**src/rtl/alu_arb_if.sv**
```systemverilog
// alu_arb_if: two requester channels and one response slot for the shared ALU
interface alu_arb_if #(parameter int WIDTH = 32);
  logic             req0_valid, req0_ready;
  logic [2:0]       req0_op;
  logic [WIDTH-1:0] req0_a, req0_b;
  logic             req1_valid, req1_ready;
  logic [2:0]       req1_op;
  logic [WIDTH-1:0] req1_a, req1_b;
  logic             resp_valid, resp_ready, resp_id, zero, illegal;
  logic [WIDTH-1:0] result;
  modport master (
    output req0_valid, req0_op, req0_a, req0_b, req1_valid, req1_op, req1_a, req1_b, resp_ready,
    input  req0_ready, req1_ready, resp_valid, resp_id, result, zero, illegal
  );
  modport slave (
    input  req0_valid, req0_op, req0_a, req0_b, req1_valid, req1_op, req1_a, req1_b, resp_ready,
    output req0_ready, req1_ready, resp_valid, resp_id, result, zero, illegal
  );
endinterface

```
**src/rtl/alu_arbiter.sv**
```systemverilog
// alu_arbiter: round-robin sharing of one integer ALU with a registered response slot
module alu_arbiter #(parameter int WIDTH = 32) (
  input logic clk,
  input logic reset_n,
  alu_arb_if.slave bus
);
  logic ptr, slot_free, g0, g1, acc, sel, ill;
  logic resp_valid, resp_id, zero, illegal;
  logic [2:0] op;
  logic [WIDTH-1:0] a, b, res, result;
  always_comb begin
    slot_free = !resp_valid || bus.resp_ready;
    g0 = bus.req0_valid && (!bus.req1_valid || !ptr);
    g1 = bus.req1_valid && (!bus.req0_valid || ptr);
    acc = slot_free && (g0 || g1);
    sel = g1;
    op = sel ? bus.req1_op : bus.req0_op;
    a = sel ? bus.req1_a : bus.req0_a;
    b = sel ? bus.req1_b : bus.req0_b;
    ill = op == 3'd3;
    res = op == 3'd0 ? a + b :
          op == 3'd1 ? a - b :
          op == 3'd2 ? a & b :
          op == 3'd4 ? a | b :
          op == 3'd5 ? a & ~b :
          op == 3'd6 ? a | ~b :
          op == 3'd7 ? {{(WIDTH-1){1'b0}}, $signed(a) < $signed(b)} :
          '0;
  end
  always_ff @(posedge clk or negedge reset_n)
    if (!reset_n) begin
      resp_valid <= 1'b0;
      resp_id <= 1'b0;
      result <= '0;
      zero <= 1'b0;
      illegal <= 1'b0;
      ptr <= 1'b0;
    end else if (acc) begin
      resp_valid <= 1'b1;
      resp_id <= sel;
      result <= res;
      zero <= res == '0;
      illegal <= ill;
      ptr <= !sel;
    end else if (bus.resp_ready)
      resp_valid <= 1'b0;
  assign bus.req0_ready = slot_free && g0;
  assign bus.req1_ready = slot_free && g1;
  assign bus.resp_valid = resp_valid;
  assign bus.resp_id = resp_id;
  assign bus.result = result;
  assign bus.zero = zero;
  assign bus.illegal = illegal;
endmodule
```
**src/flat_wrapper.sv**
```systemverilog
// flat-port wrapper written by rule: the top's interface ports become plain ports
module alu_arbiter_flat 
#(parameter int WIDTH = 32)
  (clk, reset_n, bus_req0_valid, bus_req0_op, bus_req0_a, bus_req0_b, bus_req1_valid, bus_req1_op, bus_req1_a, bus_req1_b, bus_resp_ready, bus_req0_ready, bus_req1_ready, bus_resp_valid, bus_resp_id, bus_result, bus_zero, bus_illegal);
  alu_arb_if #(.WIDTH(WIDTH)) bus_i ();
  input logic clk;
  input logic reset_n;
  input wire logic [$bits(bus_i.req0_valid)-1:0] bus_req0_valid;
  input wire logic [$bits(bus_i.req0_op)-1:0] bus_req0_op;
  input wire logic [$bits(bus_i.req0_a)-1:0] bus_req0_a;
  input wire logic [$bits(bus_i.req0_b)-1:0] bus_req0_b;
  input wire logic [$bits(bus_i.req1_valid)-1:0] bus_req1_valid;
  input wire logic [$bits(bus_i.req1_op)-1:0] bus_req1_op;
  input wire logic [$bits(bus_i.req1_a)-1:0] bus_req1_a;
  input wire logic [$bits(bus_i.req1_b)-1:0] bus_req1_b;
  input wire logic [$bits(bus_i.resp_ready)-1:0] bus_resp_ready;
  output wire logic [$bits(bus_i.req0_ready)-1:0] bus_req0_ready;
  output wire logic [$bits(bus_i.req1_ready)-1:0] bus_req1_ready;
  output wire logic [$bits(bus_i.resp_valid)-1:0] bus_resp_valid;
  output wire logic [$bits(bus_i.resp_id)-1:0] bus_resp_id;
  output wire logic [$bits(bus_i.result)-1:0] bus_result;
  output wire logic [$bits(bus_i.zero)-1:0] bus_zero;
  output wire logic [$bits(bus_i.illegal)-1:0] bus_illegal;
  assign bus_i.req0_valid = bus_req0_valid;
  assign bus_i.req0_op = bus_req0_op;
  assign bus_i.req0_a = bus_req0_a;
  assign bus_i.req0_b = bus_req0_b;
  assign bus_i.req1_valid = bus_req1_valid;
  assign bus_i.req1_op = bus_req1_op;
  assign bus_i.req1_a = bus_req1_a;
  assign bus_i.req1_b = bus_req1_b;
  assign bus_i.resp_ready = bus_resp_ready;
  assign bus_req0_ready = bus_i.req0_ready;
  assign bus_req1_ready = bus_i.req1_ready;
  assign bus_resp_valid = bus_i.resp_valid;
  assign bus_resp_id = bus_i.resp_id;
  assign bus_result = bus_i.result;
  assign bus_zero = bus_i.zero;
  assign bus_illegal = bus_i.illegal;
  alu_arbiter #(.WIDTH(WIDTH)) u_core (.clk(clk), .reset_n(reset_n), .bus(bus_i));
endmodule
```
**config.mk**
```make
export PLATFORM = asap7
export DESIGN_NAME = alu_arbiter_flat
export DESIGN_NICKNAME = d
export VERILOG_FILES = /design/src/rtl/alu_arb_if.sv /design/src/rtl/alu_arbiter.sv /design/src/flat_wrapper.sv
export SDC_FILE = /design/constraint.sdc
export NUM_CORES = 1
export LEC_CHECK = 0
export BUFFER_PORTS_ARGS = -buffer_cell BUFx4_ASAP7_75t_R
export CORE_ASPECT_RATIO = 0.8
export CORE_MARGIN = 1
export CORE_UTILIZATION = 30
export CORNER = WC
export DETAILED_ROUTE_END_ITERATION = 7
export MAX_ROUTING_LAYER = M5
export SLEW_MARGIN = 30
export SYNTH_ARGS = -nofsm -noshare
export SYNTH_HDL_FRONTEND = slang
export SYNTH_SLANG_ARGS = --single-unit
```
**constraint.sdc**
```tcl
# times in ps, capacitances in fF
create_clock -name clk -period 1720 [get_ports clk]
set_clock_uncertainty 20 [all_clocks]
set_input_delay 172 -clock clk [delete_from_list [all_inputs] [get_ports clk]]
set_output_delay 172 -clock clk [all_outputs]
set_load 5 [all_outputs]
```
==> impl_metrics.json, run 1 <==
{
  "outcome": "complete, no violations",
  "r2r-end": "u_core.bus.zero",
  "synthArstFlopShare_pct": 100,
  "die_y_um": 22.7,
  "track_usage_pct": 13.1,
  "root_buffer": "BUFx8",
  "ctsResizeCount": 0,
  "vias_per_cell": 8.64,
  "post-cts-setup-buffers": 0,
  "final.min_clock_period_ps": 1508,
  "critPathCaptureType": "flip-flop",
  "cts_sinks": 37,
  "overflow": 0,
  "slew_headroom_pct": 32.0,
  "initial_core_util_pct": 30.4,
  "vdd_drop_max_v": 0.000633,
  "fin_hold_ws_ps": 66.4,
  "area_growth_pct": 12.8,
  "crit_start": "u_core.ptr",
  "crit_type": "flip-flop to flip-flop",
  "final_max_slew_viol_count": 0,
  "drt_wl_total_mm": 5.52,
  "rows": 76,
  "synth_seq_area_share_pct": 8.72,
  "power_density_nw_per_um2": 1590,
  "fmax_mhz": 663,
  "antennaDiodeCount": 0,
  "final_cell_mix": "BUFx4, AO21x1, INVx1, AND2x2, OA21x2",
  "max_slew.worst_pin.slew_ps": 217,
  "clkLatencyLatePin_ps": 68,
  "fill_cells": 2672,
  "fin_util_pct": 34.3,
  "finalCritPeriodShare_pct": 87.7,
  "start_kind": "flip-flop",
  "dp_cells": 1799,
  "cp_data_required_time_ps": 1739,
  "ff2ff_setup_slack_ps": 212,
  "die-area_um2": 633,
  "drtPass1Iterations": 4,
  "grt_max_degree": 64,
  "crit_fanout": 33,
  "drive_gt1_share_pct": 43.2,
  "synth_area_per_cell_um2": 0.109,
  "synth_cells": 1473,
  "vias": 15600,
  "io_pins": 177,
  "gp_congestion": 0.721,
  "final_design_area_no_fill_um2": 181,
  "cts_buffer_depth": 2,
  "coreArea_um2": 530,
  "worstReg2RegStart": "u_core.ptr",
  "placed_cell_area_um2": 180,
  "fin_tns_setup_ps": 0,
  "rsz0062_at_grt": "no",
  "dpl.hpwl_mm": 4.46,
  "grt_pass1_wl_mm": 7.96,
  "wl_per_cell_um": 3.05,
  "fin_cells": 1809,
  "cts_made_buffers": 5,
  "hp-class": "flip-flop to flip-flop",
  "synth_top_flop_cell": "DFFASRHQNx1",
  "synth_seq_cells": 37,
  "synth_cell_types": 47,
  "crit_end": "u_core.bus.zero",
  "crit_arrival_ps": 1527,
  "p_leak_nw": 1920,
  "cap_violations": 0,
  "finalNetCount": 1759,
  "drt_iter0_markers": 465,
  "clk_pin_slew_ps": 24,
  "io_buffers": 176,
  "reg2regPathDepth": 23,
  "final_antenna_net_count": 0,
  "cts_tree": "built",
  "setup-violations-final": 0,
  "cts_hold_buffers": 0,
  "grt_pass1_vias": 13400,
  "layout_commonest_cell": "BUFx4",
  "die_x_um": 27.9,
  "hold_viol": 0,
  "syn_area_um2": 161,
  "htree_levels": 2,
  "drc": 0,
  "yosys_warnings": 1
}
[cells by family after synthesis]
group	after synthesis	share of synthesized area (%)
flip-flops	37	8.72
adder cells (fa/ha/maj)	43	3.64
other	1	0.0272
XOR/XNOR	78	7.78
AND/OR/NAND/NOR	536	30.5
buffers and inverters	228	8.54
AO/OA/AOI/OAI	550	40.8
[power by group]
part / internal (mW) / total, mW / switching (mW)
Sequential: 0.0331 / 0.0367 / 0.00341
Clock: 0.00967 / 0.0172 / 0.00749
Combinational: 0.105 / 0.235 / 0.128
[critical path, stage by stage, from the launching register on]
cell and delay [ps]:
DFFASRHQNx1 137, NAND2x2 123, BUFx2 129, AND3x1 56
AO21x1 54, XNOR2x2 86, OR2x2 47, OR3x1 49
OR2x2 37, OA211x2 55, OA21x2 40, MAJx2 44
FAx1 49, INVx1 23, AO32x1 47, AO22x1 44
AOI21x1 27, AND5x1 63, AND5x1 62, AND5x1 62
AND5x1 61, AND5x1 62, AND4x1 44, AO32x1 35
[sequential cells by signal, summed over array words and instances, names as in the netlist]
name	count
u_core.bus.resp_id	1
u_core.bus.result	32
u_core.bus.illegal	1
u_core.ptr	1
u_core.bus.resp_valid	1
u_core.bus.zero	1
[how the worst min path moves through the flow]
stage	end	startpoint	cells past startpoint
2_1_floorplan	u_core.bus.result[1]	u_core.bus.result[1]	1
3_3_place_gp	u_core.bus.result[1]	u_core.bus.result[1]	1
3_5_place_dp	u_core.bus.result[1]	u_core.bus.result[1]	1
4_1_cts	u_core.bus.result[1]	u_core.bus.result[1]	1
5_1_grt	u_core.bus.result[1]	u_core.bus.result[1]	1
6_report	u_core.bus.result[1]	u_core.bus.result[1]	1
[synth_stat cells, drive strengths merged, types with 16 or more instances]
master       n  area [um^2]
AO21       166         14.5
INV        124         5.47
AND2       110         9.74
BUF        104         8.27
OA21       103         10.5
AND3       101         8.85
NAND2       73         6.44
OR3         56         4.91
AOI21       54         6.30
OA211       52         6.07
OR2         50         4.37
AND4        49         5.00
NOR2        44         3.85
MAJ         40         5.25
XNOR2       40         6.42
XOR2        38         6.09
DFFASRHQN   37         14.0
OR4         34         3.47
AO221       27         3.94
OAI21       25         2.92
AOI221      18         3.67
AOI22       17         2.48
AO32        16         1.87
[cell type report]
type / count / area [um^2] / share of cell area (%)
Clock buffer: 6 / 1.05 / 0.578
Clock inverter: 2 / 0.160 / 0.0884
Inverter: 124 / 5.47 / 3.01
Tie cell: 37 / 1.62 / 0.892
Multi-Input combinational cell: 1207 / 133 / 73.3
Timing Repair Buffer: 205 / 20.5 / 11.3
Sequential cell: 37 / 14.0 / 7.73
Tap cell: 191 / 5.57 / 3.07
[routing by layer]
metal	up-vias	track usage [%]	wire [um]
M7	-	-	0
M6	0	-	0
M5	0	1.38	140
M4	150	3.15	682
M3	1257	18.4	2380
M2	8545	26.3	2320
M1	5679	-	-
[through the flow]
step | setup WS [ps] | power (mW)
floorplan | 320 | 0.221
detailed placement | 160 | 0.270
global route | 183 | 0.300
finish | 212 | 0.289
CTS | 221 | 0.288
global placement | 171 | 0.269
(Power assumes the default switching activity.)
==> run 2: changes to the inputs <==
- BUFFER_PORTS_ARGS: -buffer_cell BUFx4_ASAP7_75t_R -> -buffer_cell BUFx2_ASAP7_75t_R
==> run 2 against run 1 <==
Sequential cell count stayed put. Non-clock buffer count is 3 lower. Setup slack better by 20 ps. Sequential power hardly changed. Register-to-register slack better by 27 ps. Total power is 2.7% lower. Critical path depth is 1 higher. Largest power group unchanged. Final cell count is 0.17% lower. Fmax is 1.3% higher.
==> impl_metrics.json, run 2 (synthesized netlist as in run 1, its figures left out) <==
{
  "dpl.hpwl_mm": 4.47,
  "final_max_slew_viol_count": 0,
  "critPathCaptureType": "flip-flop",
  "critical_path.top_delay_family": "compound AO/OA/AOI/OAI gates",
  "finalNetCount": 1756,
  "p_leak_nw": 1790,
  "critPathBufInv": 4,
  "fmax_mhz": 672,
  "crit_fanout": 41,
  "grt_max_degree": 71,
  "drc": 0,
  "hold_viol": 0,
  "grt_pass1_vias": 13500,
  "root_buffer": "BUFx8",
  "setup-violations-final": 0,
  "overflow": 0,
  "cts_made_buffers": 5,
  "vias": 15800,
  "final_cell_mix": "BUFx2, AO21x1, INVx1, AND2x2, OA21x2",
  "wl_per_cell_um": 3.08,
  "die-area_um2": 633,
  "clk_pin_slew_ps": 23,
  "cts_sinks": 37,
  "outcome": "complete, no violations",
  "max_slew.worst_pin.slew_ps": 222,
  "slew_headroom_pct": 30.6,
  "io_buffers": 176,
  "finalCritPeriodShare_pct": 86.5,
  "htree_levels": 2,
  "track_usage_pct": 13.2,
  "crit_path_cell_trace": "BUFx4, INVx4, AO21x2, BUFx6f, AO21x1, OR4x1, OA211x2, OR3x1, OA211x2, OA211x2, OA21x2, MAJx2, FAx1, INVx1, AO32x1, AO22x1, AOI21x1, AND5x1, AND5x1, AND5x1, AND5x1, AND5x1, AND4x1, AO32x1",
  "vdd_drop_max_v": 0.000570,
  "crit_arrival_ps": 1507,
  "cpPeakStageDelay_ps": 77,
  "die_x_um": 27.9,
  "initial_core_util_pct": 30.4,
  "hold_start": "u_core.bus.result[1]",
  "cts_hold_buffers": 0,
  "drt_wl_total_mm": 5.56,
  "crit_start": "bus_req1_valid",
  "crit_type": "primary input to flip-flop",
  "largest_register_ffs": 32,
  "clkLatencyLatePin_ps": 68,
  "fin_ws_ps": 232,
  "post-cts-setup-buffers": 0,
  "coreArea_um2": 530,
  "pre_cts_ws_ps": 177,
  "ctsResizeCount": 0,
  "fin_tns_setup_ps": 0,
  "ff2ff_setup_slack_ps": 239,
  "final.min_clock_period_ps": 1488,
  "drive_gt1_share_pct": 43.1,
  "layout_commonest_cell": "BUFx2",
  "cts_buffer_depth": 2,
  "start_kind": "primary input",
  "cap_violations": 0,
  "rsz0062_at_grt": "no",
  "gp_congestion": 0.726,
  "io_pins": 177,
  "vias_per_cell": 8.72,
  "hp-class": "flip-flop to flip-flop",
  "path_common_cell": "AND5x1",
  "power_density_nw_per_um2": 1590,
  "cts_tree": "built",
  "area_growth_pct": 9.52,
  "grt_pass1_wl_mm": 8.03,
  "antennaDiodeCount": 0,
  "regMostFlops": "u_core.bus.result",
  "cp_data_required_time_ps": 1739,
  "rows": 76,
  "die_y_um": 22.7,
  "critPathSlowestCell": "AO21x1",
  "drtPass1Iterations": 4,
  "worstReg2RegStart": "u_core.ptr",
  "final_antenna_net_count": 0,
  "drt_iter0_markers": 451
}
[run 2: changes by cell type in the layout (fill, tap and decap cells not counted)]
cell | previous run | this run
BUFx5 | 1 | 3
BUFx10 | 0 | 1
BUFx2 | 22 | 192
BUFx4 | 176 | 1
BUFx3 | 1 | 3
BUFx6f | 5 | 2
[run 2: report_power, final]
| group | total, mW | switching (mW) | leakage (nW) | internal (mW) |
|---|---|---|---|---|
| Sequential | 0.0367 | 0.00349 | 93.3 | 0.0332 |
| Combinational | 0.227 | 0.128 | 1680 | 0.0972 |
| Clock | 0.0170 | 0.00729 | 22.3 | 0.00967 |
[run 2: final timing paths]
kind / endpoint / cells past startpoint
setup / recovery: u_core.bus.zero / 24
hold / removal: u_core.bus.result[1] / 1
setup reg to reg: u_core.bus.zero / 23
hold reg to reg: u_core.bus.result[1] / 1
max in group asynchronous: u_core.bus.result[6] / 2
min in group asynchronous: u_core.bus.resp_id / 1
[run 2: cell type report]
type | instances | area (um^2)
clock inverters | 2 | 0.160
fillers | 2636 | 353
repair buffers | 202 | 15.2
clock buffers | 6 | 1.05
flip-flops and latches | 37 | 14.0
multi-input cells | 1207 | 133
tie cells | 37 | 1.62
well taps | 191 | 5.57
inverters | 124 | 5.47
[run 2: per-stage QoR]
step	power (mW)	utilization (%)	cell area (um^2)	hold WS (ps)	std cells
final	0.281	33.3	176	66.5	1806
after detailed placement	0.263	33.0	175	66.5	1798
after global placement	0.261	33.0	175	67.3	1796
after floorplan	0.221	-	162	61.2	1509
after global routing	0.291	33.3	176	72.2	1806
after CTS	0.280	33.3	176	66.5	1806
[run 2: routing by layer]
layer | GRT usage, % | routed length [um]
M5 | 1.47 | 142
M4 | 4.04 | 756
M6 | - | 0
M7 | - | 0
M2 | 25.5 | 2230
M3 | 18.7 | 2430
==> run 3: changes to the inputs <==
- ABC_AREA: unset -> 1
==> run 3 against run 2 <==
Register-to-register slack better by 92 ps. Non-clock buffer count down 10. Critical endpoint unchanged. Design area up 1.1%. Largest cell class unchanged. Critical path depth up 5. Synthesized area up 0.40%. Setup slack better by 98 ps. Sequential share of layout area down 0.083 points. Synthesized cell count up 2.6%.
==> impl_metrics.json, run 3 <==
{
  "final_max_slew_viol_count": 0,
  "die_y_um": 22.8,
  "cts_sinks": 37,
  "synth.area.top_cells": "OAI21x1, NAND2x1, NOR2x1",
  "synth_cell_types": 43,
  "fmax_mhz": 720,
  "post-cts-setup-buffers": 0,
  "start_kind": "flip-flop",
  "p_leak_nw": 1650,
  "dpl.hpwl_mm": 4.07,
  "clk_pin_slew_ps": 23,
  "synth_top_flop_cell": "DFFASRHQNx1",
  "critPathCaptureType": "flip-flop",
  "synth_seq_cells": 37,
  "fin_cells": 1888,
  "m3_usage_pct": 15.1,
  "layout_commonest_cell": "INVx1",
  "critical_path.top_delay_family": "simple AND/OR/NAND/NOR gates",
  "ctsResizeCount": 0,
  "fin_tns_setup_ps": 0,
  "yosysTopAreaCellShare_pct": 14.7,
  "synth_area_per_cell_um2": 0.107,
  "power.total_mw": 0.287,
  "critPathBufInv": 2,
  "critPathSlowestCell": "DFFASRHQNx1",
  "hold_start": "u_core.bus.result[1]",
  "io_pins": 177,
  "cp_data_required_time_ps": 1759,
  "synth.most_common_cell": "INVx1",
  "synth_seq_area_share_pct": 8.68,
  "initial_core_util_pct": 30.4,
  "wl_per_cell_um": 2.44,
  "dp_cells": 1878,
  "synth_top_area_cell": "OAI21x1",
  "antennaDiodeCount": 0,
  "io_buffers": 176,
  "drtPass1Iterations": 5,
  "reg2regPathDepth": 29,
  "use_m4_pct": 2.38,
  "hp-class": "flip-flop to flip-flop",
  "die-area_um2": 636,
  "drive_gt1_share_pct": 24.5,
  "grt_pass1_wl_mm": 6.85,
  "slew_headroom_pct": 33.0,
  "worstReg2RegStart": "u_core.ptr",
  "vdd_drop_max_v": 0.000376,
  "die_x_um": 27.9,
  "cts_hold_buffers": 0,
  "final.min_clock_period_ps": 1390,
  "max_slew.worst_pin.slew_ps": 214,
  "setup-violations-final": 0,
  "syn_area_um2": 162,
  "largest_register_ffs": 32,
  "cts_made_buffers": 5,
  "root_buffer": "BUFx8",
  "htree_levels": 2,
  "final_antenna_net_count": 0,
  "rows": 76,
  "crit_type": "flip-flop to flip-flop",
  "cap_violations": 0,
  "vias": 13200,
  "cts_buffer_depth": 2,
  "drt_wl_total_mm": 4.60,
  "regMostFlops": "u_core.bus.result",
  "rsz0062_at_grt": "no",
  "clkLatencyLatePin_ps": 68,
  "yosys_warnings": 1,
  "m2_usage_pct": 23.5,
  "vias_per_cell": 6.98,
  "power_density_nw_per_um2": 1610,
  "holdPathStages": 1,
  "grt_pass1_vias": 12000,
  "area_growth_pct": 10.2,
  "finalNetCount": 1838,
  "drc": 0,
  "synth_common_cells": "INVx1, NAND2x1, NOR2x1",
  "crit_fanout": 20,
  "path_common_cell": "NOR2x1",
  "overflow": 0,
  "coreArea_um2": 531,
  "hold_viol": 0,
  "track_usage_pct": 11.2,
  "cpPeakStageDelay_ps": 132,
  "synth_cells": 1512,
  "drt_iter0_markers": 193,
  "outcome": "complete, no violations",
  "finalCritPeriodShare_pct": 80.8,
  "grt_max_degree": 40,
  "crit_arrival_ps": 1429,
  "final_cell_mix": "INVx1, NAND2x1, NOR2x1, OAI21x1, BUFx2",
  "gp_congestion": 0.715,
  "cts_tree": "built",
  "r2r-end": "u_core.bus.zero",
  "grt-busiest-layer": "M2",
  "holdPathEnd": "u_core.bus.result[1]",
  "ff2ff_setup_slack_ps": 330,
  "synthArstFlopShare_pct": 100
}
==> run 3: cell count changes in the layout (fill, tap and decap cells not counted), moves of 48 or more <==
cell	before	now
OA21x2	103	34
OAI21x1	25	203
INVx1	123	244
NAND2x1	72	218
NOR2x1	44	215
AND4x1	49	1
AND3x1	100	8
NAND3x1	0	83
AND2x2	108	53
OR3x1	55	3
AO21x1	165	78
==> run 3: cells by family after synthesis <==
| group | Yosys count | share of synthesized area [%] |
|---|---|---|
| xor gates and xnor gates | 65 | 6.45 |
| other | 1 | 0.0271 |
| adders and majority gates | 4 | 0.460 |
| DFF | 37 | 8.68 |
| buffers and inverters | 307 | 11.2 |
| and+or+nand+nor | 632 | 40.2 |
| AOI/OAI and AO/OA | 466 | 32.9 |
==> run 3: cell type report <==
type                            count  area, um^2
Tie cell                           37        1.62
Clock inverter                      2       0.146
Fill cell                        2791         353
Clock buffer                        6        1.08
Multi-Input combinational cell   1167         129
Tap cell                          191        5.57
Sequential cell                    37        14.0
Inverter                          256        11.4
Timing Repair Buffer              192        14.8
==> run 3: routing by layer <==
layer | wire, um | vias up | share of wire [%]
M5 | 88 | 0 | 1.9
M3 | 1900 | 844 | 41
M7 | 0 | - | 0
M1 | - | 5208 | -
M6 | 0 | 0 | 0
M2 | 2080 | 7043 | 45
M4 | 536 | 91 | 12
==> run 3: worst max-delay path by stage <==
stage | depth (start not counted) | end | startpoint | slack, ps
after CTS | 29 | u_core.bus.zero | u_core.ptr | 327
final | 29 | u_core.bus.zero | u_core.ptr | 330
after global placement | 30 | u_core.bus.zero | bus_req0_valid | 287
after floorplan | 29 | u_core.bus.zero | bus_req1_valid | 643
after global routing | 29 | u_core.bus.zero | u_core.ptr | 261
after detailed placement | 30 | u_core.bus.zero | bus_req0_valid | 274
==> run 3: through the flow <==
step | area, um^2 | setup WS [ps] | hold slack [ps] | util [%]
detailed placement | 176 | 274 | 71.4 | 33.3
finish | 178 | 330 | 70.7 | 33.5
global route | 178 | 261 | 74.0 | 33.5
CTS | 178 | 327 | 71.4 | 33.5
floorplan | 163 | 643 | 59.1 | -
global placement | 176 | 287 | 73.2 | 33.1
==> run 3: report_power, final <==
group | switching [mW] | internal (mW) | total, mW
clock network | 0.00712 | 0.0100 | 0.0171
registers | 0.00434 | 0.0292 | 0.0337
logic | 0.151 | 0.0840 | 0.236
